This run uses the IHP SG13G2 PDK with a modified .lib file. The gates' delay, capacitance and power values were changed, so the results differ from those of the original IHP SG13G2. The other PDK files (.lef, .gds, wire RC) are unchanged.

$ cat src/rtl/can_pkg.sv
// Shared CAN definitions: bus levels, default stuff run length and the stuffer state type.
// Reused by the stuffer, the unstuffer and the frame serializer.
package can_pkg;

    localparam logic CAN_DOMINANT       = 1'b0;
    localparam logic CAN_RECESSIVE      = 1'b1;
    localparam int   CAN_CONSEC_DEFAULT = 5;

    typedef enum logic [1:0] {
        IDLE,
        DATA,
        STUFF
    } can_stuff_state_t;

endpackage

$ cat src/rtl/can_run_counter.sv
// Run-length tracker for identical consecutive CAN bits, shared by the TX stuffer and RX unstuffer.
// run_hit reports that advancing with bit_in would complete a run of CONSEC bits.
module can_run_counter
    import can_pkg::*;
#(
    parameter int CONSEC = CAN_CONSEC_DEFAULT,
    parameter int CNT_W  = 4
) (
    input  logic             clkin,
    input  logic             rstn,
    input  logic             tick,
    input  logic             clear,
    input  logic             bit_in,
    output logic [CNT_W-1:0] count,
    output logic             last_bit,
    output logic             run_hit
);

    localparam logic [CNT_W-1:0] CONSEC_C = CNT_W'(CONSEC);
    localparam logic [CNT_W-1:0] ONE_C    = CNT_W'(1);

    logic [CNT_W-1:0] count_q, count_d, adv_count;
    logic             last_q, last_d;

    // A zero count means no run is open, so the next bit always starts a fresh run of one.
    assign adv_count = (bit_in == last_q && count_q != '0)
                     ? ((count_q >= CONSEC_C) ? CONSEC_C : count_q + ONE_C)
                     : ONE_C;
    assign run_hit   = (adv_count == CONSEC_C);

    always_comb begin
        count_d = count_q;
        last_d  = last_q;
        if (clear) begin
            count_d = '0;
        end else if (tick) begin
            count_d = adv_count;
        end
        if (tick) begin
            last_d = bit_in;
        end
    end

    always_ff @(posedge clkin or negedge rstn) begin
        if (!rstn) begin
            count_q <= '0;
            last_q  <= CAN_RECESSIVE;
        end else begin
            count_q <= count_d;
            last_q  <= last_d;
        end
    end

    assign count    = count_q;
    assign last_bit = last_q;

endmodule

$ cat src/rtl/can_stuff.sv
// Transmit-side CAN bit stuffer: inserts a complementary bit after CONSEC identical bits.
// Optional bus readback monitor (rxin/bit_err) is enabled by defining CAN_STUFF_BITMON_EN.
module can_stuff
    import can_pkg::*;
#(
    parameter int CONSEC = CAN_CONSEC_DEFAULT,
    parameter int CNT_W  = 4
) (
    input  logic clkin,
    input  logic rstn,
    input  logic bit_tick,
    input  logic en,
    input  logic din_valid,
    input  logic din,
`ifdef CAN_STUFF_BITMON_EN
    input  logic rxin,
    output logic bit_err,
`endif
    output logic din_ready,
    output logic txout,
    output logic stuffing,
    output logic err
);

    localparam logic [CNT_W-1:0] CONSEC_C = CNT_W'(CONSEC);

    can_stuff_state_t state_q, state_d;
    logic             txout_q, txout_d;
    logic             stuffing_q, stuffing_d;
    logic             err_q, err_d;
    logic             cnt_tick, cnt_clear, cnt_bit;
    logic [CNT_W-1:0] run_count;
    logic             last_bit, run_hit;

    // The stuff bit is fed back into the run tracker so it opens the next run.
    assign cnt_bit   = (state_q == STUFF) ? ~last_bit : din;
    assign din_ready = bit_tick && (state_q != STUFF) && din_valid;

    can_run_counter #(
        .CONSEC (CONSEC),
        .CNT_W  (CNT_W)
    ) u_run (
        .clkin    (clkin),
        .rstn     (rstn),
        .tick     (cnt_tick),
        .clear    (cnt_clear),
        .bit_in   (cnt_bit),
        .count    (run_count),
        .last_bit (last_bit),
        .run_hit  (run_hit)
    );

    // en is sampled at every tick, so a tick in IDLE with en=1 already stuffs its bit.
    always_comb begin
        state_d    = state_q;
        txout_d    = txout_q;
        stuffing_d = stuffing_q;
        err_d      = err_q;
        cnt_tick   = 1'b0;
        cnt_clear  = 1'b0;
        if (bit_tick) begin
            stuffing_d = 1'b0;
            if (state_q == STUFF) begin
                txout_d    = ~last_bit;
                cnt_tick   = 1'b1;
                stuffing_d = 1'b1;
                state_d    = en ? DATA : IDLE;
            end else if (en) begin
                state_d = DATA;
                if (din_valid) begin
                    txout_d  = din;
                    cnt_tick = 1'b1;
                    if (run_hit) begin
                        state_d = STUFF;
                    end
                end else begin
                    txout_d   = CAN_RECESSIVE;
                    err_d     = 1'b1;
                    cnt_clear = 1'b1;
                end
            end else begin
                state_d = IDLE;
                if (din_valid) begin
                    txout_d   = din;
                    cnt_tick  = 1'b1;
                    cnt_clear = 1'b1;
                end else begin
                    txout_d = CAN_RECESSIVE;
                end
            end
        end
    end

    always_ff @(posedge clkin or negedge rstn) begin
        if (!rstn) begin
            state_q    <= IDLE;
            txout_q    <= CAN_RECESSIVE;
            stuffing_q <= 1'b0;
            err_q      <= 1'b0;
        end else begin
            state_q    <= state_d;
            txout_q    <= txout_d;
            stuffing_q <= stuffing_d;
            err_q      <= err_d;
        end
    end

    assign txout    = txout_q;
    assign stuffing = stuffing_q;
    assign err      = err_q;

    assert property (@(posedge clkin) disable iff (!rstn) run_count <= CONSEC_C);

`ifdef CAN_STUFF_BITMON_EN
    logic bit_err_q, bit_err_d;

    // Only a dominant drive read back as recessive is an error; the reverse is lost arbitration.
    always_comb begin
        bit_err_d = bit_err_q;
        if (bit_tick && txout_q == CAN_DOMINANT && rxin == CAN_RECESSIVE) begin
            bit_err_d = 1'b1;
        end
    end

    always_ff @(posedge clkin or negedge rstn) begin
        if (!rstn) begin
            bit_err_q <= 1'b0;
        end else begin
            bit_err_q <= bit_err_d;
        end
    end

    assign bit_err = bit_err_q;
`endif

endmodule
$ cat config.mk
export PLATFORM = ihp-sg13g2
export DESIGN_NAME = can_stuff
export DESIGN_NICKNAME = d
export VERILOG_FILES = /design/src/rtl/can_pkg.sv /design/src/rtl/can_run_counter.sv /design/src/rtl/can_stuff.sv
export SDC_FILE = /design/constraint.sdc
export NUM_CORES = 1
export LEC_CHECK = 0
export BUFFER_PORTS_ARGS = -buffer_cell sg13g2_buf_2
export CAP_MARGIN = 20
export CORE_AREA = 18 18 81 84
export DETAILED_ROUTE_END_ITERATION = 16
export DIE_AREA = 0 0 99 102
export LIB_FILES = /design/modified/sg13g2_stdcell_typ_1p20V_25C.lib
export REMOVE_ABC_BUFFERS = 1
export SYNTH_ARGS = -nofsm -noshare
export SYNTH_HDL_FRONTEND = slang
export SYNTH_HIERARCHICAL = 1
export SYNTH_SLANG_ARGS = --single-unit
$ cat constraint.sdc
create_clock -name clkin -period 1.55 [get_ports clkin]
set_clock_uncertainty 0.05 [all_clocks]
set_input_delay 0.2325 -clock clkin [delete_from_list [all_inputs] [get_ports clkin]]
set_output_delay 0.2325 -clock clkin [all_outputs]
set_load 0.005 [all_outputs]
$ cat ihp-sg13g2_excerpts/config.mk
# From ihp-sg13g2/config.mk (excerpt)
# The design's config.mk overrides what is set with ?=.
export DONT_USE_CELLS += \
sg13g2_lgcp_1 \
sg13g2_sighold \
sg13g2_slgcp_1 \
sg13g2_dfrbp_2
export IO_PLACER_V ?= Metal2
export IO_PLACER_H ?= Metal3
export CORE_MARGIN ?= 17.5
export PLACE_DENSITY ?= 0.65
export MIN_ROUTING_LAYER    ?= Metal2
export MAX_ROUTING_LAYER    ?= Metal5
$ cat ihp-sg13g2_excerpts/tech.lef
# From ihp-sg13g2/lef/sg13g2_tech.lef (excerpt)
LAYER Metal2
  TYPE ROUTING ;
  DIRECTION VERTICAL ;
  PITCH 0.48 ;
  WIDTH 0.20 ;
END Metal2
LAYER Metal3
  TYPE ROUTING ;
  DIRECTION HORIZONTAL ;
  PITCH 0.42 ;
  WIDTH 0.20 ;
END Metal3
LAYER Metal4
  TYPE ROUTING ;
  DIRECTION VERTICAL ;
  PITCH 0.48 ;
  WIDTH 0.20 ;
END Metal4
LAYER Metal5
  TYPE ROUTING ;
  DIRECTION HORIZONTAL ;
  PITCH 0.42 ;
  WIDTH 0.20 ;
END Metal5
# From ihp-sg13g2/lef/sg13g2_stdcell.lef (excerpt)
SITE CoreSite
  CLASS CORE ;
  SIZE 0.48 BY 3.78 ;
END CoreSite
$ cat ihp-sg13g2_excerpts/setRC.tcl
# From ihp-sg13g2/setRC.tcl (excerpt)
# kohm/um and pF/um, for estimates until the routed wires are extracted.
set_layer_rc -layer Metal2 -resistance 2.53519E-03 -capacitance 1.69121E-04
set_layer_rc -layer Metal3 -resistance 1.54329E-03 -capacitance 1.82832E-04
set_layer_rc -layer Metal4 -resistance 6.31424E-04 -capacitance 1.66454E-04
set_layer_rc -layer Metal5 -resistance 6.84051E-04 -capacitance 8.57431E-05
set_wire_rc -signal -resistance 2.07259E-03 -capacitance 1.73072E-04
set_wire_rc -clock -resistance 2.48603E-03 -capacitance 1.44812E-04
$ cat ihp-sg13g2_excerpts/modified/cells.lib
/* Modified .lib (not the original IHP SG13G2 values) */
/* Excerpt of the modified library that the flow read. Cells: for some kinds of gate, the type with
   the most instances after synthesis of run 1. Some cells of the worst setup path after synthesis
   of run 1 are included. Some of that path's arcs have their delay table, with only the index
   points near the path's slews and loads. Further tables are examples, with their first few index
   points only. Everything else is left out. */
/* /design/modified/sg13g2_stdcell_typ_1p20V_25C.lib (modified) */
library (sg13g2_stdcell_typ_1p20V_25C) {
  delay_model : table_lookup;
  capacitive_load_unit (1,pf);
  leakage_power_unit : "1pW";
  time_unit : "1ns";
  voltage_unit : "1V";
  input_threshold_pct_fall : 50;
  input_threshold_pct_rise : 50;
  nom_voltage : 1.2;
  output_threshold_pct_fall : 50;
  output_threshold_pct_rise : 50;
  slew_lower_threshold_pct_fall : 20;
  slew_lower_threshold_pct_rise : 20;
  slew_upper_threshold_pct_fall : 80;
  slew_upper_threshold_pct_rise : 80;
  power_lut_template (POWER_7x7ds1) {
    variable_1 : input_transition_time;
    variable_2 : total_output_net_capacitance;
  }
  lu_table_template (TIMING_DELAY_7x7ds1) {
    variable_1 : input_net_transition;
    variable_2 : total_output_net_capacitance;
  }
  power_lut_template (passive_POWER_7x1ds1) {
    variable_1 : input_transition_time;
  }
  cell (sg13g2_a221oi_1) {
    area : 14.5152;
    cell_leakage_power : 359.912;
    pin (Y) {
      direction : "output";
      function : "!((A1*A2)+(B1*B2)+C1)";
      max_capacitance : 0.3;
      timing () {
        related_pin : "A1";
        timing_sense : negative_unate;
        timing_type : combinational;
        cell_rise (TIMING_DELAY_7x7ds1) {
          index_1 ("0.0186, 0.0966, 0.174");
          index_2 ("0.001, 0.0234, 0.039");
          values ( \
            "0.105722, 0.304277, 0.440472", \
            "0.133786, 0.334422, 0.470956", \
            "0.153263, 0.357145, 0.493969" \
          );
        }
      }
    }
    pin (A1) {
      direction : "input";
      capacitance : 0.00219525;
      rise_capacitance : 0.00217652;
      fall_capacitance : 0.00221397;
    }
    pin (A2) {
      direction : "input";
      capacitance : 0.00222183;
      rise_capacitance : 0.00225756;
      fall_capacitance : 0.0021861;
    }
    pin (B1) {
      direction : "input";
      capacitance : 0.00216415;
      rise_capacitance : 0.002158;
      fall_capacitance : 0.00217031;
    }
    pin (B2) {
      direction : "input";
      capacitance : 0.00223524;
      rise_capacitance : 0.00228308;
      fall_capacitance : 0.0021874;
    }
    pin (C1) {
      direction : "input";
      capacitance : 0.00211337;
      rise_capacitance : 0.00217069;
      fall_capacitance : 0.00205604;
    }
  }
  cell (sg13g2_and2_1) {
    area : 9.072;
    cell_leakage_power : 251.826;
    pin (X) {
      direction : "output";
      function : "(A*B)";
      max_capacitance : 0.3;
    }
    pin (A) {
      direction : "input";
      capacitance : 0.00233916;
      rise_capacitance : 0.00234082;
      fall_capacitance : 0.00233748;
    }
    pin (B) {
      direction : "input";
      capacitance : 0.00233323;
      rise_capacitance : 0.00238234;
      fall_capacitance : 0.00228412;
    }
  }
  cell (sg13g2_and3_1) {
    area : 12.7008;
    pin (X) {
      direction : "output";
      function : "(A*B*C)";
      max_capacitance : 0.3;
      timing () {
        related_pin : "B";
        timing_sense : positive_unate;
        timing_type : combinational;
        cell_rise (TIMING_DELAY_7x7ds1) {
          index_1 ("0.0186, 0.0966, 0.174");
          index_2 ("0.001, 0.0234, 0.039");
          values ( \
            "0.144693, 0.254875, 0.319268", \
            "0.18948, 0.300715, 0.365162", \
            "0.222732, 0.336397, 0.400989" \
          );
        }
      }
    }
    pin (A) {
      direction : "input";
      capacitance : 0.00233286;
      rise_capacitance : 0.00232631;
      fall_capacitance : 0.0023394;
    }
    pin (B) {
      direction : "input";
      capacitance : 0.00231326;
      rise_capacitance : 0.00235201;
      fall_capacitance : 0.00227451;
    }
    pin (C) {
      direction : "input";
      capacitance : 0.00232068;
      rise_capacitance : 0.00237048;
      fall_capacitance : 0.00227088;
    }
  }
  cell (sg13g2_buf_4) {
    area : 14.5152;
    cell_leakage_power : 472.296;
    pin (X) {
      direction : "output";
      function : "A";
      max_capacitance : 1.2;
      timing () {
        related_pin : "A";
        timing_sense : positive_unate;
        timing_type : combinational;
        cell_rise (TIMING_DELAY_7x7ds1) {
          index_1 ("0.0186, 0.0966");
          index_2 ("0.001, 0.0936, 0.156");
          values ( \
            "0.0850352, 0.175766, 0.228593", \
            "0.135074, 0.227225, 0.279776" \
          );
        }
      }
    }
    pin (A) {
      direction : "input";
      capacitance : 0.00318385;
      rise_capacitance : 0.00331891;
      fall_capacitance : 0.00304879;
    }
  }
  cell (sg13g2_dfrbpq_1) {
    area : 48.9888;
    cell_leakage_power : 1230.34;
    pin (Q) {
      direction : "output";
      function : "IQ";
      max_capacitance : 0.3;
      timing () {
        related_pin : "CLK";
        timing_sense : non_unate;
        timing_type : rising_edge;
        cell_fall (TIMING_DELAY_7x7ds1) {
          index_1 ("0.0186, 0.0966, 0.174");
          index_2 ("0.001, 0.0234");
          values ( \
            "0.166628, 0.225847", \
            "0.207246, 0.266601", \
            "0.234551, 0.293876" \
          );
        }
      }
    }
    pin (CLK) {
      direction : "input";
      capacitance : 0.00304665;
      rise_capacitance : 0.00326629;
      fall_capacitance : 0.0027904;
      internal_power () {
        rise_power (passive_POWER_7x1ds1) {
          index_1 ("0.0186, 0.0966");
          values ( \
            "0.00950025, 0.00916803" \
          );
        }
      }
    }
    pin (D) {
      direction : "input";
      capacitance : 0.00156158;
      rise_capacitance : 0.00155048;
      fall_capacitance : 0.00157269;
    }
    pin (RESET_B) {
      direction : "input";
      capacitance : 0.00559533;
      rise_capacitance : 0.00560625;
      fall_capacitance : 0.00558622;
    }
    ff (IQ,IQN) {
      clear : "RESET_B'";
      clocked_on : "CLK";
      next_state : "D";
    }
  }
  cell (sg13g2_inv_1) {
    area : 5.4432;
    cell_leakage_power : 89.4645;
    pin (Y) {
      direction : "output";
      function : "!(A)";
      max_capacitance : 0.3;
      timing () {
        related_pin : "A";
        timing_sense : negative_unate;
        timing_type : combinational;
        cell_rise (TIMING_DELAY_7x7ds1) {
          index_1 ("0.0186, 0.0966, 0.174");
          index_2 ("0.001, 0.0234, 0.039");
          values ( \
            "0.0168631, 0.0696155, 0.105072", \
            "0.0326634, 0.104451, 0.14132", \
            "0.0405566, 0.132045, 0.173214" \
          );
        }
      }
    }
    pin (A) {
      direction : "input";
      capacitance : 0.00240866;
      rise_capacitance : 0.00245213;
      fall_capacitance : 0.0023652;
    }
  }
  cell (sg13g2_mux2_1) {
    area : 18.144;
    cell_leakage_power : 364.582;
    pin (X) {
      direction : "output";
      function : "(!S*A0)+(S*A1)";
      max_capacitance : 0.3;
      timing () {
        related_pin : "A0";
        timing_sense : positive_unate;
        timing_type : combinational;
        cell_rise (TIMING_DELAY_7x7ds1) {
          index_1 ("0.0186, 0.0966");
          index_2 ("0.001, 0.0234, 0.039");
          values ( \
            "0.0855388, 0.162, 0.210062", \
            "0.12399, 0.200812, 0.248977" \
          );
        }
      }
    }
    pin (A0) {
      direction : "input";
      capacitance : 0.0020298;
      rise_capacitance : 0.0020608;
      fall_capacitance : 0.0019988;
    }
    pin (A1) {
      direction : "input";
      capacitance : 0.00210577;
      rise_capacitance : 0.00213664;
      fall_capacitance : 0.00207489;
    }
    pin (S) {
      direction : "input";
      capacitance : 0.00368673;
      rise_capacitance : 0.00372051;
      fall_capacitance : 0.00365294;
    }
  }
  cell (sg13g2_nand2b_1) {
    area : 9.072;
    cell_leakage_power : 230.226;
    pin (Y) {
      direction : "output";
      function : "!(!A_N*B)";
      max_capacitance : 0.3;
      internal_power () {
        related_pin : "B";
        rise_power (POWER_7x7ds1) {
          index_1 ("0.0186, 0.0966");
          index_2 ("0.001, 0.0234, 0.039");
          values ( \
            "0.00171115, 0.00183939, 0.00181745", \
            "0.00158998, 0.00172891, 0.00174915" \
          );
        }
      }
    }
    pin (A_N) {
      direction : "input";
      capacitance : 0.00204038;
      rise_capacitance : 0.00206761;
      fall_capacitance : 0.00201316;
    }
    pin (B) {
      direction : "input";
      capacitance : 0.00275309;
      rise_capacitance : 0.00286078;
      fall_capacitance : 0.00264541;
    }
  }
  cell (sg13g2_nand2b_2) {
    area : 14.5152;
    pin (Y) {
      direction : "output";
      function : "!(!A_N*B)";
      max_capacitance : 0.6;
      timing () {
        related_pin : "A_N";
        timing_sense : positive_unate;
        timing_type : combinational;
        cell_fall (TIMING_DELAY_7x7ds1) {
          index_1 ("0.0186, 0.0966");
          index_2 ("0.001, 0.0468");
          values ( \
            "0.08674, 0.19388", \
            "0.126059, 0.23343" \
          );
        }
      }
    }
    pin (A_N) {
      direction : "input";
      capacitance : 0.00200171;
      rise_capacitance : 0.0020312;
      fall_capacitance : 0.00197222;
    }
    pin (B) {
      direction : "input";
      capacitance : 0.00511025;
      rise_capacitance : 0.00519463;
      fall_capacitance : 0.00502588;
    }
  }
  cell (sg13g2_nor2_1) {
    area : 7.2576;
    pin (Y) {
      direction : "output";
      function : "!(A+B)";
      max_capacitance : 0.3;
      timing () {
        related_pin : "B";
        timing_sense : negative_unate;
        timing_type : combinational;
        cell_rise (TIMING_DELAY_7x7ds1) {
          index_1 ("0.0186, 0.0966");
          index_2 ("0.001, 0.0234");
          values ( \
            "0.0418236, 0.198103", \
            "0.0688156, 0.239762" \
          );
        }
      }
    }
    pin (A) {
      direction : "input";
      capacitance : 0.00304068;
      rise_capacitance : 0.00301218;
      fall_capacitance : 0.00306918;
    }
    pin (B) {
      direction : "input";
      capacitance : 0.00291906;
      rise_capacitance : 0.00299277;
      fall_capacitance : 0.00284534;
    }
  }
  cell (sg13g2_nor3_1) {
    area : 9.072;
    cell_leakage_power : 116.003;
    pin (Y) {
      direction : "output";
      function : "!(A+B+C)";
      max_capacitance : 0.3;
    }
    pin (A) {
      direction : "input";
      capacitance : 0.00301098;
      rise_capacitance : 0.00297013;
      fall_capacitance : 0.00305182;
    }
    pin (B) {
      direction : "input";
      capacitance : 0.00302226;
      rise_capacitance : 0.00301265;
      fall_capacitance : 0.00303188;
    }
    pin (C) {
      direction : "input";
      capacitance : 0.00289876;
      rise_capacitance : 0.00297618;
      fall_capacitance : 0.00282134;
    }
  }
  cell (sg13g2_o21ai_1) {
    area : 9.072;
    cell_leakage_power : 248.214;
    pin (Y) {
      direction : "output";
      function : "!((A1+A2)*B1)";
      max_capacitance : 0.3;
      timing () {
        related_pin : "A1";
        timing_sense : negative_unate;
        timing_type : combinational;
        cell_fall (TIMING_DELAY_7x7ds1) {
          index_1 ("0.0186, 0.0966, 0.174");
          index_2 ("0.001, 0.0234");
          values ( \
            "0.0514404, 0.156936", \
            "0.0812655, 0.195976", \
            "0.0997735, 0.228991" \
          );
        }
      }
      internal_power () {
        related_pin : "B1";
        rise_power (POWER_7x7ds1) {
          index_1 ("0.0186, 0.0966");
          index_2 ("0.001, 0.0234");
          values ( \
            "0.00124282, 0.0016197", \
            "0.00113027, 0.00144649" \
          );
        }
      }
    }
    pin (A1) {
      direction : "input";
      capacitance : 0.00316926;
      rise_capacitance : 0.00325633;
      fall_capacitance : 0.00308218;
    }
    pin (A2) {
      direction : "input";
      capacitance : 0.00314016;
      rise_capacitance : 0.00331589;
      fall_capacitance : 0.00296444;
    }
    pin (B1) {
      direction : "input";
      capacitance : 0.00301705;
      rise_capacitance : 0.00310164;
      fall_capacitance : 0.00293246;
    }
  }
  cell (sg13g2_or2_1) {
    area : 9.072;
    cell_leakage_power : 233.237;
    pin (X) {
      direction : "output";
      function : "(A+B)";
      max_capacitance : 0.3;
      timing () {
        related_pin : "A";
        timing_sense : positive_unate;
        timing_type : combinational;
        cell_rise (TIMING_DELAY_7x7ds1) {
          index_1 ("0.0186, 0.0966");
          index_2 ("0.001, 0.0234, 0.039");
          values ( \
            "0.0462207, 0.10032, 0.135935", \
            "0.0766949, 0.131223, 0.166881" \
          );
        }
      }
    }
    pin (A) {
      direction : "input";
      capacitance : 0.00232062;
      rise_capacitance : 0.00231174;
      fall_capacitance : 0.0023295;
    }
    pin (B) {
      direction : "input";
      capacitance : 0.00215929;
      rise_capacitance : 0.00220802;
      fall_capacitance : 0.00211055;
    }
  }
  cell (sg13g2_tielo) {
    area : 7.2576;
    cell_leakage_power : 93.1353;
    pin (L_LO) {
      direction : "output";
      function : "0";
    }
  }
  cell (sg13g2_xnor2_1) {
    area : 14.5152;
    cell_leakage_power : 225.93;
    pin (Y) {
      direction : "output";
      function : "!(A^B)";
      max_capacitance : 0.3;
      timing () {
        related_pin : "B";
        timing_sense : non_unate;
        timing_type : combinational;
        cell_fall (TIMING_DELAY_7x7ds1) {
          index_1 ("0.0966, 0.174");
          index_2 ("0.001, 0.0234");
          values ( \
            "0.0682059, 0.175303", \
            "0.0841561, 0.206729" \
          );
        }
      }
    }
    pin (A) {
      direction : "input";
      capacitance : 0.00601532;
      rise_capacitance : 0.00605083;
      fall_capacitance : 0.0059798;
    }
    pin (B) {
      direction : "input";
      capacitance : 0.00544449;
      rise_capacitance : 0.00546728;
      fall_capacitance : 0.0054217;
    }
  }
}
The following results are with the modified .lib, not the original.
* Word level (Yosys, flattened, before mapping) *
Index checks and enable logic that the tools add are counted.

cells by class
  add/subtract/negate cells = 1
  magnitude comparators = 1
  equal/unequal tests = 4
  muxes and demuxes = 20
  bitwise logic cells = 3
  reduce and logical (&&, ||, !) cells = 6

operators by type and width
  operator                                             count
  two-way mux 4 bit                                    4
  two-way mux 1 bit                                    12
  two-way mux 2 bit                                    4
  adder 4 x 1 -> 4 bit, second input constant          1
  == test 4 x 3 -> 1 bit, second input constant        1
  >= comparator 4 x 3 -> 1 bit, second input constant  1
  AND reduction 4 bit                                  1
  nonzero test 4 bit                                   1
  logical AND 1 bit                                    3
  NOT 1 bit                                            3
  == test 2 bit, second input constant                 1
  inequality test 2 bit, second input constant         1
  nonzero test 2 bit                                   1
  == test 1 bit                                        1

word-level totals
  bits in registers = 10
  output and inout bits = 4
  word-level logic and storage cells = 41

* Logic depth before layout (Yosys ltp) *
Gate-level depths: netlist of run 1.

  depth in word-level cells = 10
  gate-level depth with buffers = 7

* By module *
The synthesis of run 1 kept the hierarchy.

by module, submodules not included
  module           times used  cells an instance  area each (um^2)  seq. area each (um^2)
  can_stuff        1           32                 500.7             244.9
  can_run_counter  1           24                 375.6             196.0

* Worst setup path before layout of run 1 *
Ideal clock, no wire load.

  path kind = register -> register
  from = reg state_q[0]
  to = reg state_q[0]
  library setup time = 0.134 ns
  arrival time = 0.919 ns
  slack = 0.447 ns
  cell stages (with the launch flop) = 7
  path buffers = 0
  period minus slack after synthesis = 1.103 ns
  cells stage by stage = dfrbpq_1 -> nand2b_2 -> o21ai_1 -> xnor2_1 -> nor2_1 -> and3_1 -> o21ai_1

between the ends
  word-level cells in the longest chain between the ends = 10

ends and longest elaborated chain
  what                      RTL line               source
  start: declaration        can_stuff.sv:27        can_stuff_state_t state_q, state_d;
  start signal: assignment  can_stuff.sv:101       state_q <= state_d;
  == test 2 bit             can_stuff.sv:36        assign cnt_bit = (state_q == STUFF) ? ~last_bit : din;
  two-way mux 1 bit         can_stuff.sv:36
  net cnt_bit               can_stuff.sv:31        logic cnt_tick, cnt_clear, cnt_bit;
  == test 1 bit             can_run_counter.sv:26  assign adv_count = (bit_in == last_q && count_q != '0)
  logical AND 1 bit         can_run_counter.sv:26
  two-way mux 4 bit         can_run_counter.sv:27  ? ((count_q >= CONSEC_C) ? CONSEC_C : count_q + ONE_C)
  == test 4 x 3 -> 1 bit    can_run_counter.sv:29  assign run_hit = (adv_count == CONSEC_C);
  net run_hit               can_stuff.sv:33        logic last_bit, run_hit;
  two-way mux 2 bit         can_stuff.sv:73        if (run_hit) begin
  two-way mux 2 bit         can_stuff.sv:70        if (din_valid) begin
  two-way mux 2 bit         can_stuff.sv:68        end else if (en) begin
  two-way mux 2 bit         can_stuff.sv:63        if (state_q == STUFF) begin

The timed path passes the listed nets, and every way through them passes these cells.
A chain may end at the register's enable or synchronous reset.

* Final worst setup path of run 1 *
Ends and elaborated chain as after synthesis.

* The excerpt's cells in the synthesized netlist of run 1 *
instances and area
  cell type                     count  total area (um^2)
  dfrbpq_1                      9      440.9
  inv_1                         7      38.1
  nand2b_1                      5      45.4
  o21ai_1                       5      45.4
  nor3_1                        3      27.2
  nor2_1                        3      21.8
  a221oi_1                      2      29.0
  xnor2_1                       2      29.0
  and2_1                        2      18.1
  or2_1                         2      18.1
  mux2_1                        1      18.1
  buf_4                         1      14.5
  nand2b_2                      1      14.5
  and3_1                        1      12.7
  tielo                         1      7.3
  types not in the excerpt (7)  11     96.1
  total                         56     876.3

* Cell delays on the worst setup path before layout of run 1 *
Ideal clock, no wire load.

start of the path
  path kind = register -> register
  launch clock arrival = 0.0000 ns

arcs
  cell type  arc       edges         input slew (ns)  fanout  load capacitance (pF)  arc delay (ns)
  dfrbpq_1   CLK -> Q  rise -> fall  0.0000           3       0.0075                 0.1740
  nand2b_2   A_N -> Y  fall -> fall  0.0357           6       0.0157                 0.1297
  o21ai_1    A2 -> Y   fall -> rise  0.0664           2       0.0077                 0.1384
  xnor2_1    B -> Y    rise -> fall  0.1293           4       0.0102                 0.1215
  nor2_1     B -> Y    fall -> rise  0.0822           2       0.0052                 0.0953
  and3_1     B -> X    rise -> rise  0.0854           1       0.0033                 0.1942
  o21ai_1    A1 -> Y   rise -> fall  0.0496           1       0.0016                 0.0661

end of the path
  arrival time = 0.9192 ns
  required time = 1.3662 ns
  slack = 0.4471 ns

The following results are with the modified .lib, not the original.
==> results of run 1 <==
==> per-stage QoR <==
| step | setup slack (ns) | util [%] | instances | cell area [um^2] |
|---|---|---|---|---|
| floorplan | 0.447 | - | 53 | 847 |
| global placement | 0.380 | 23.5 | 64 | 943 |
| detailed placement | 0.337 | 23.5 | 64 | 943 |
| CTS | 0.317 | 24.6 | 68 | 985 |
| global route | 0.175 | 24.6 | 68 | 985 |
| finish | 0.319 | 24.6 | 68 | 985 |
==> metal layers <==
metal / vias up / GRT usage, % / wire (um)
Metal3: 8 / 4.46 / 721
Metal2: 172 / 4.47 / 652
Metal4: 0 / 0 / 21
Metal5: - / 0 / 0
Metal1: 214 / - / -
==> state kept, by name, indices dropped and copies added, names as in the netlist <==
| name | cells |
|---|---|
| state_q | 2 |
| err | 1 |
| txout | 1 |
| stuffing | 1 |
| u_run/count | 3 |
| u_run/last_bit | 1 |
==> area by class of cell <==
type / instances / area share (%)
Sequential cell: 9 / 44.8
Multi-Input combinational cell: 37 / 37.4
Timing Repair Buffer: 11 / 9.76
Clock buffer: 4 / 4.24
Inverter: 7 / 3.87
==> cells in the final DEF (no fill, tap or decap), types with 2 or more instances in the layout <==
master    instances
nand2_1           3
buf_1             2
inv_1             7
a221oi_1          2
and2_1            2
buf_2            12
nand2b_1          5
nor3_1            3
or2_1             2
nor2_1            3
dfrbpq_1          9
nand3_1           3
xnor2_1           2
o21ai_1           5
==> power by group <==
part | internal (mW) | switching [mW]
clock | 0.0571 | 0.0534
combinational | 0.0219 | 0.0240
sequential | 0.282 | 0.00817
total | 0.361 | 0.0856
==> final timing paths <==
path,startpoint,endpoint,depth (start not counted)
min in group asynchronous,rstn,txout$_DFFE_PN1P_,1
hold / removal,din,txout$_DFFE_PN1P_,2
max in group asynchronous,rstn,err$_DFFE_PN0P_,2
setup / recovery,state_q[0]$_DFFE_PN0P_,state_q[0]$_DFFE_PN0P_,6
setup reg to reg,state_q[0]$_DFFE_PN0P_,state_q[0]$_DFFE_PN0P_,6
hold reg to reg,err$_DFFE_PN0P_,err$_DFFE_PN0P_,1
==> out/summary.txt, run 1 <==
port buffer count - 9
slowest CP cell - dfrbpq_1
Tapcells - 0
n_diodes - 0
die width - 99 um
clk buf depth - 2
Critical Path Start Type - register
syn_area_per_cell - 16.0 um^2
num rows - 17
critical path arrival - 1.27 ns
Worst path max stage delay - 0.22 ns
# nets final - 75
max-slew violation count - 0
multi-input logic area - 368 um^2
Max Cap Viol - 0
initial core utilization - 21.5%
antenna violations before repair - 0
largest net degree at the start of global routing - 8
first-pass GRT wire length - 2330 um
Post-CTS Hold Fix Bufs - 0
area grow syn2layout - 14.3%
Synthesis Warnings - 4
Tmin final - 1.23 ns
leakage - 315 nW
CP top delay family - simple AND/OR/NAND/NOR gates
Post-DP HPWL - 1120 um
layout cell share with drive strength beyond 1 - 20.6%
FF-to-FF setup slack - 0.32 ns
fmax - 812 MHz
# setup viols final - 0
max-fanout violation count - 0
required time of the critical path - 1.58 ns
Overflow after GRT - 0
drt first pass iters - 4
Clock Sinks - 9
drt wl/cell - 20.5 um
post-cts repair resize count - 0
Final Power - 0.447 mW
Worst VDD drop - 0.00153 V
TNS Setup - 0 ns
register area - 441 um^2
number of hold violations in the final report - 0
Die Span Y - 102 um
fin crit share - 79.4%
Residual DRC - 0
worst-margin pin slew - 0.247 ns
Rel. slew slack - 90.2%
Power Density - 454 nW/um^2
die area - 10,100 um^2
initial DRC count - 24
via count - 394
Setup crit end kind - register
worst skew pair latency - 0.20 ns
H-tree Lvls - 1
clock root buffer - buf_2
CTS Buf Count - 3
GP Congestion - 0.481
Hold WS - 0.158 ns
remaining antenna violation count - 0
final-layout fill cell count - 273
WP buf/inv - 0
core area - 4010 um^2
RSZ-0062 raised after global routing - no
outcome - completed
vias in the first global route - 406
DR vias/cell - 5.79
Reg clk slew, reported paths - 0.07 ns
# IOs - 10
Most Frequent Cell on Critical Path - o21ai_1
mapped cell area - 862 um^2
gr usage total - 2.24%
CP cell instances - nand2b_2, o21ai_1, xnor2_1, nor2_1, and3_1, o21ai_1
final wirelength - 1400 um
WS Path Type - register to register
TritonCTS clock tree - done
Mapped Cells - 54
Min-Delay Path Class - input port to register
crit-path max FO - 6
Setup Buffers After CTS - 0
Note: power is estimated with default switching activity, not from simulation.
==> run 2, diff against run 1 <==
==> constraint.sdc (replaced) <==
create_clock -name clkin -period 1 [get_ports clkin]
set_clock_uncertainty 0.05 [all_clocks]
set_input_delay 0.15 -clock clkin [delete_from_list [all_inputs] [get_ports clkin]]
set_output_delay 0.15 -clock clkin [all_outputs]
set_load 0.005 [all_outputs]
The following results are with the modified .lib, not the original.
==> out/summary.txt, run 2 (synthesized netlist as in run 1, its figures left out) <==
outcome - finished with violations
failing checks - setup timing
worst skew pair latency - 0.20 ns
vias in the first global route - 501
Reg clk slew, reported paths - 0.08 ns
largest net degree at the start of global routing - 9
Finished Layout Cells - 86
Final Util - 28.7%
core area - 4010 um^2
crit-path max FO - 5
Post-CTS Hold Fix Bufs - 0
Setup crit end kind - register
Min-Delay Path Class - input port to register
WL Metal3 - 764 um
drt wl/cell - 19.7 um
Residual DRC - 0
DP Worst Slack - -0.162 ns
initial DRC count - 42
worst setup path startpoint - state_q[0]$_DFFE_PN0P_
# IOs - 10
fin crit share - 118%
layout cell share with drive strength beyond 1 - 27.9%
RSZ-0062 raised after global routing - yes
Design Area, Final - 1150 um^2
Tmin final - 1.18 ns
area grow syn2layout - 33.7%
port buffer count - 9
initial core utilization - 21.5%
gr usage total - 2.83%
Tapcells - 0
CTS Buf Count - 3
clock root buffer - buf_2
Clock Sinks - 9
final wirelength - 1700 um
Placed Cells - 76
Power Density - 629 nW/um^2
Rel. slew slack - 89.4%
required time of the critical path - 1.00 ns
RR Startpoint - state_q[0]$_DFFE_PN0P_
Max Cap Viol - 0
drt first pass iters - 4
Final Power - 0.724 mW
# nets final - 93
max-fanout violation count - 0
GP Congestion - 0.475
num rows - 17
die area - 10,100 um^2
critical path arrival - 1.18 ns
leakage - 294 nW
WL Metal4 - 57 um
Post-DP HPWL - 1310 um
worst-margin pin slew - 0.265 ns
Worst VDD drop - 0.00509 V
WS Path Type - register to register
Overflow after GRT - 0
n_diodes - 0
commonest non-fill, non-tap cell in the layout - buf_1
# setup viols final - 6
Cell Area, Placed - 1030 um^2
clk buf depth - 2
remaining antenna violation count - 0
DR vias/cell - 5.24
first-pass GRT wire length - 2940 um
number of hold violations in the final report - 0
via count - 451
HP Start - en
antenna violations before repair - 0
max-slew violation count - 0
Largest register FFs - 3
Die Span Y - 102 um
Metal2 WL - 874 um
fmax - 846 MHz
final setup margin - -0.182 ns
Critical Path Start Type - register
most frequent cells in the layout - 17 x buf_1, 15 x buf_2, 8 x dfrbpq_1, 6 x inv_1
die width - 99 um
TritonCTS clock tree - done
H-tree Lvls - 1
[run 2: cell type report]
type / count / area, um^2
clock buffers: 4 / 41.7
fillers: 287 / 2860
inverters: 7 / 39.9
multi-input cells: 37 / 396
flip-flops and latches: 9 / 443
repair buffers: 29 / 232
[run 2: worst max-delay path, cell delays in order, from the launching register on]
cell,delay [ns]
dfrbpq_1,0.21
nand2b_2,0.13
nand2_1,0.07
o21ai_1,0.09
xnor2_1,0.14
buf_2,0.13
or2_1,0.08
a221oi_1,0.12
[run 2: metal layers]
| layer | part of all wire, % | track usage (%) |
|---|---|---|
| Metal2 | 52 | 6.72 |
| Metal3 | 45 | 4.76 |
| Metal4 | 3.4 | 0 |
| Metal5 | 0 | 0 |
[run 2: final timing paths]
check	end	slack [ns]	depth (start not counted)
max reg2reg	u_run/count[1]$_DFFE_PN0P_	-0.18	7
min	err$_DFFE_PN0P_	0.13	3
max in group asynchronous	u_run/count[1]$_DFFE_PN0P_	0.50	2
min reg2reg	err$_DFFE_PN0P_	0.26	1
max	u_run/count[1]$_DFFE_PN0P_	-0.18	7
min in group asynchronous	txout$_DFFE_PN1P_	0.16	1
[run 2: through the flow]
stage               hold WS, ns  setup TNS [ns]
floorplan                 0.191          -0.138
global placement          0.243          -0.260
detailed placement        0.244          -0.660
CTS                       0.117          -0.795
global route              0.109           -1.35
finish                    0.128          -0.770
[run 2: timing repair]
action | CTS | global route
setup buffers | 5 | 3
pin swaps | 7 | 8
endpoints found under the setup margin | 7 | 7
endpoints found under the hold margin | 0 | 0
gates resized for setup | 4 | 6
[run 2: power breakdown]
group          total (mW)  switching, mW  internal (mW)
Combinational      0.0988         0.0514         0.0474
Sequential          0.448         0.0110          0.437
Clock               0.177         0.0883         0.0887
Total               0.724          0.151          0.573
==> run 3, diff against run 2 <==
==> constraint.sdc (replaced) <==
create_clock -name clkin -period 1.13 [get_ports clkin]
set_clock_uncertainty 0.05 [all_clocks]
set_input_delay 0.1695 -clock clkin [delete_from_list [all_inputs] [get_ports clkin]]
set_output_delay 0.1695 -clock clkin [all_outputs]
set_load 0.005 [all_outputs]
The following results are with the modified .lib, not the original.
==> out/summary.txt, run 3 (synthesized netlist as in run 1, its figures left out) <==
outcome - completed
n_diodes - 0
number of hold violations in the final report - 0
die width - 99 um
Design Area, Final - 1030 um^2
# setup viols final - 0
Crit path depth - 7
WP buf/inv - 1
CTS Buf Count - 3
slowest CP cell - dfrbpq_1
drt wl/cell - 19.9 um
CP top delay family - simple AND/OR/NAND/NOR gates
area grow syn2layout - 20.0%
Die Span Y - 102 um
Tapcells - 0
Clock Sinks - 9
Worst VDD drop - 0.00237 V
Tmin final - 1.12 ns
Overflow after GRT - 0
critical path arrival - 1.12 ns
Metal2 WL - 758 um
port buffer count - 9
core area - 4010 um^2
worst-margin pin slew - 0.206 ns
layout cell share with drive strength beyond 1 - 21.6%
Reg clk slew, reported paths - 0.07 ns
Min-Delay Path Class - input port to register
fmax - 889 MHz
die area - 10,100 um^2
Hold Crit Depth - 2
Largest register FFs - 3
Final Power - 0.622 mW
most frequent cells in the layout - 13 x buf_2, 9 x dfrbpq_1, 7 x inv_1, 7 x buf_1
# IOs - 10
DR vias/cell - 5.38
WS Path Type - register to register
largest net degree at the start of global routing - 8
TritonCTS clock tree - done
# nets final - 81
initial core utilization - 21.5%
antenna violations before repair - 0
max-fanout violation count - 0
worst skew pair latency - 0.19 ns
CP cell instances - nand2b_2, nand2_1, o21ai_1, xnor2_1, buf_2, or2_1, a221oi_1
H-tree Lvls - 1
Power Density - 602 nW/um^2
max-slew violation count - 0
final setup margin - 0.00564 ns
Final Util - 25.8%
GP Congestion - 0.469
first-pass GRT wire length - 2430 um
clk buf depth - 2
num rows - 17
Rel. slew slack - 91.8%
gr usage total - 2.27%
via count - 398
crit-path max FO - 4
Residual DRC - 0
Hold WS - 0.108 ns
commonest non-fill, non-tap cell in the layout - buf_2
initial DRC count - 37
final wirelength - 1480 um
RSZ-0062 raised after global routing - yes
remaining antenna violation count - 0
WL Metal4 - 14 um
clock root buffer - buf_2
Post-DP HPWL - 1190 um
Cell Area, Placed - 973 um^2
drt first pass iters - 4
R2R cell count - 7
Critical Path Start Type - register
final-layout fill cell count - 286
Max Cap Viol - 0
Worst path max stage delay - 0.21 ns
fin crit share - 99.5%
leakage - 306 nW
DP Worst Slack - -0.0224 ns
WL Metal3 - 702 um
Setup crit end kind - register
required time of the critical path - 1.13 ns
vias in the first global route - 411
run 3: changes by cell type in the layout (fill, tap and decap cells not counted), sizes merged:
cell and change:
buf -12
run 3: metrics by stage:
stage               setup TNS [ns]  instances
floorplan                        0         53
global placement                 0         68
detailed placement         -0.0224         68
CTS                       -0.00897         74
global route                -0.276         74
finish                           0         74
run 3: power breakdown:
group | internal, mW | switching [mW]
Clock | 0.0784 | 0.0742
Combinational | 0.0347 | 0.0367
Sequential | 0.387 | 0.0108
run 3: final cells by class:
type / count / area [um^2] / share of cell area [%]
timing repair buffer: 17 / 142 / 13.7
clock buffer: 4 / 41.7 / 4.04
multi-input combinational: 37 / 372 / 36.0
sequential: 9 / 441 / 42.6
inverter: 7 / 38.1 / 3.68
run 3: path summary, 6_finish.rpt:
kind                                         from                         end  slack (ns)
setup / recovery           state_q[0]$_DFFE_PN0P_  u_run/count[1]$_DFFE_PN0P_       0.006
hold / removal                                din           txout$_DFFE_PN1P_        0.11
setup reg to reg           state_q[0]$_DFFE_PN0P_  u_run/count[1]$_DFFE_PN0P_       0.006
hold reg to reg                   err$_DFFE_PN0P_             err$_DFFE_PN0P_        0.26
max in group asynchronous                    rstn      state_q[1]$_DFFE_PN0P_        0.59
min in group asynchronous                    rstn  u_run/last_bit$_DFFE_PN1P_        0.17
run 3: timing repair:
item | CTS | global route
cloned | 0 | 0
hold buffers | 0 | 0
gates resized for setup | 2 | 0
setup endpoints to repair | 1 | 6
setup buffers | 2 | 0
pin swaps | 3 | 4
run 3: metal layers:
metal | global-route usage [%] | up-vias | part of all wire (%)
Metal1 | - | 227 | -
Metal2 | 5.45 | 169 | 51
Metal3 | 3.79 | 2 | 48
Metal4 | 0 | 0 | 0.95
Metal5 | 0 | - | 0
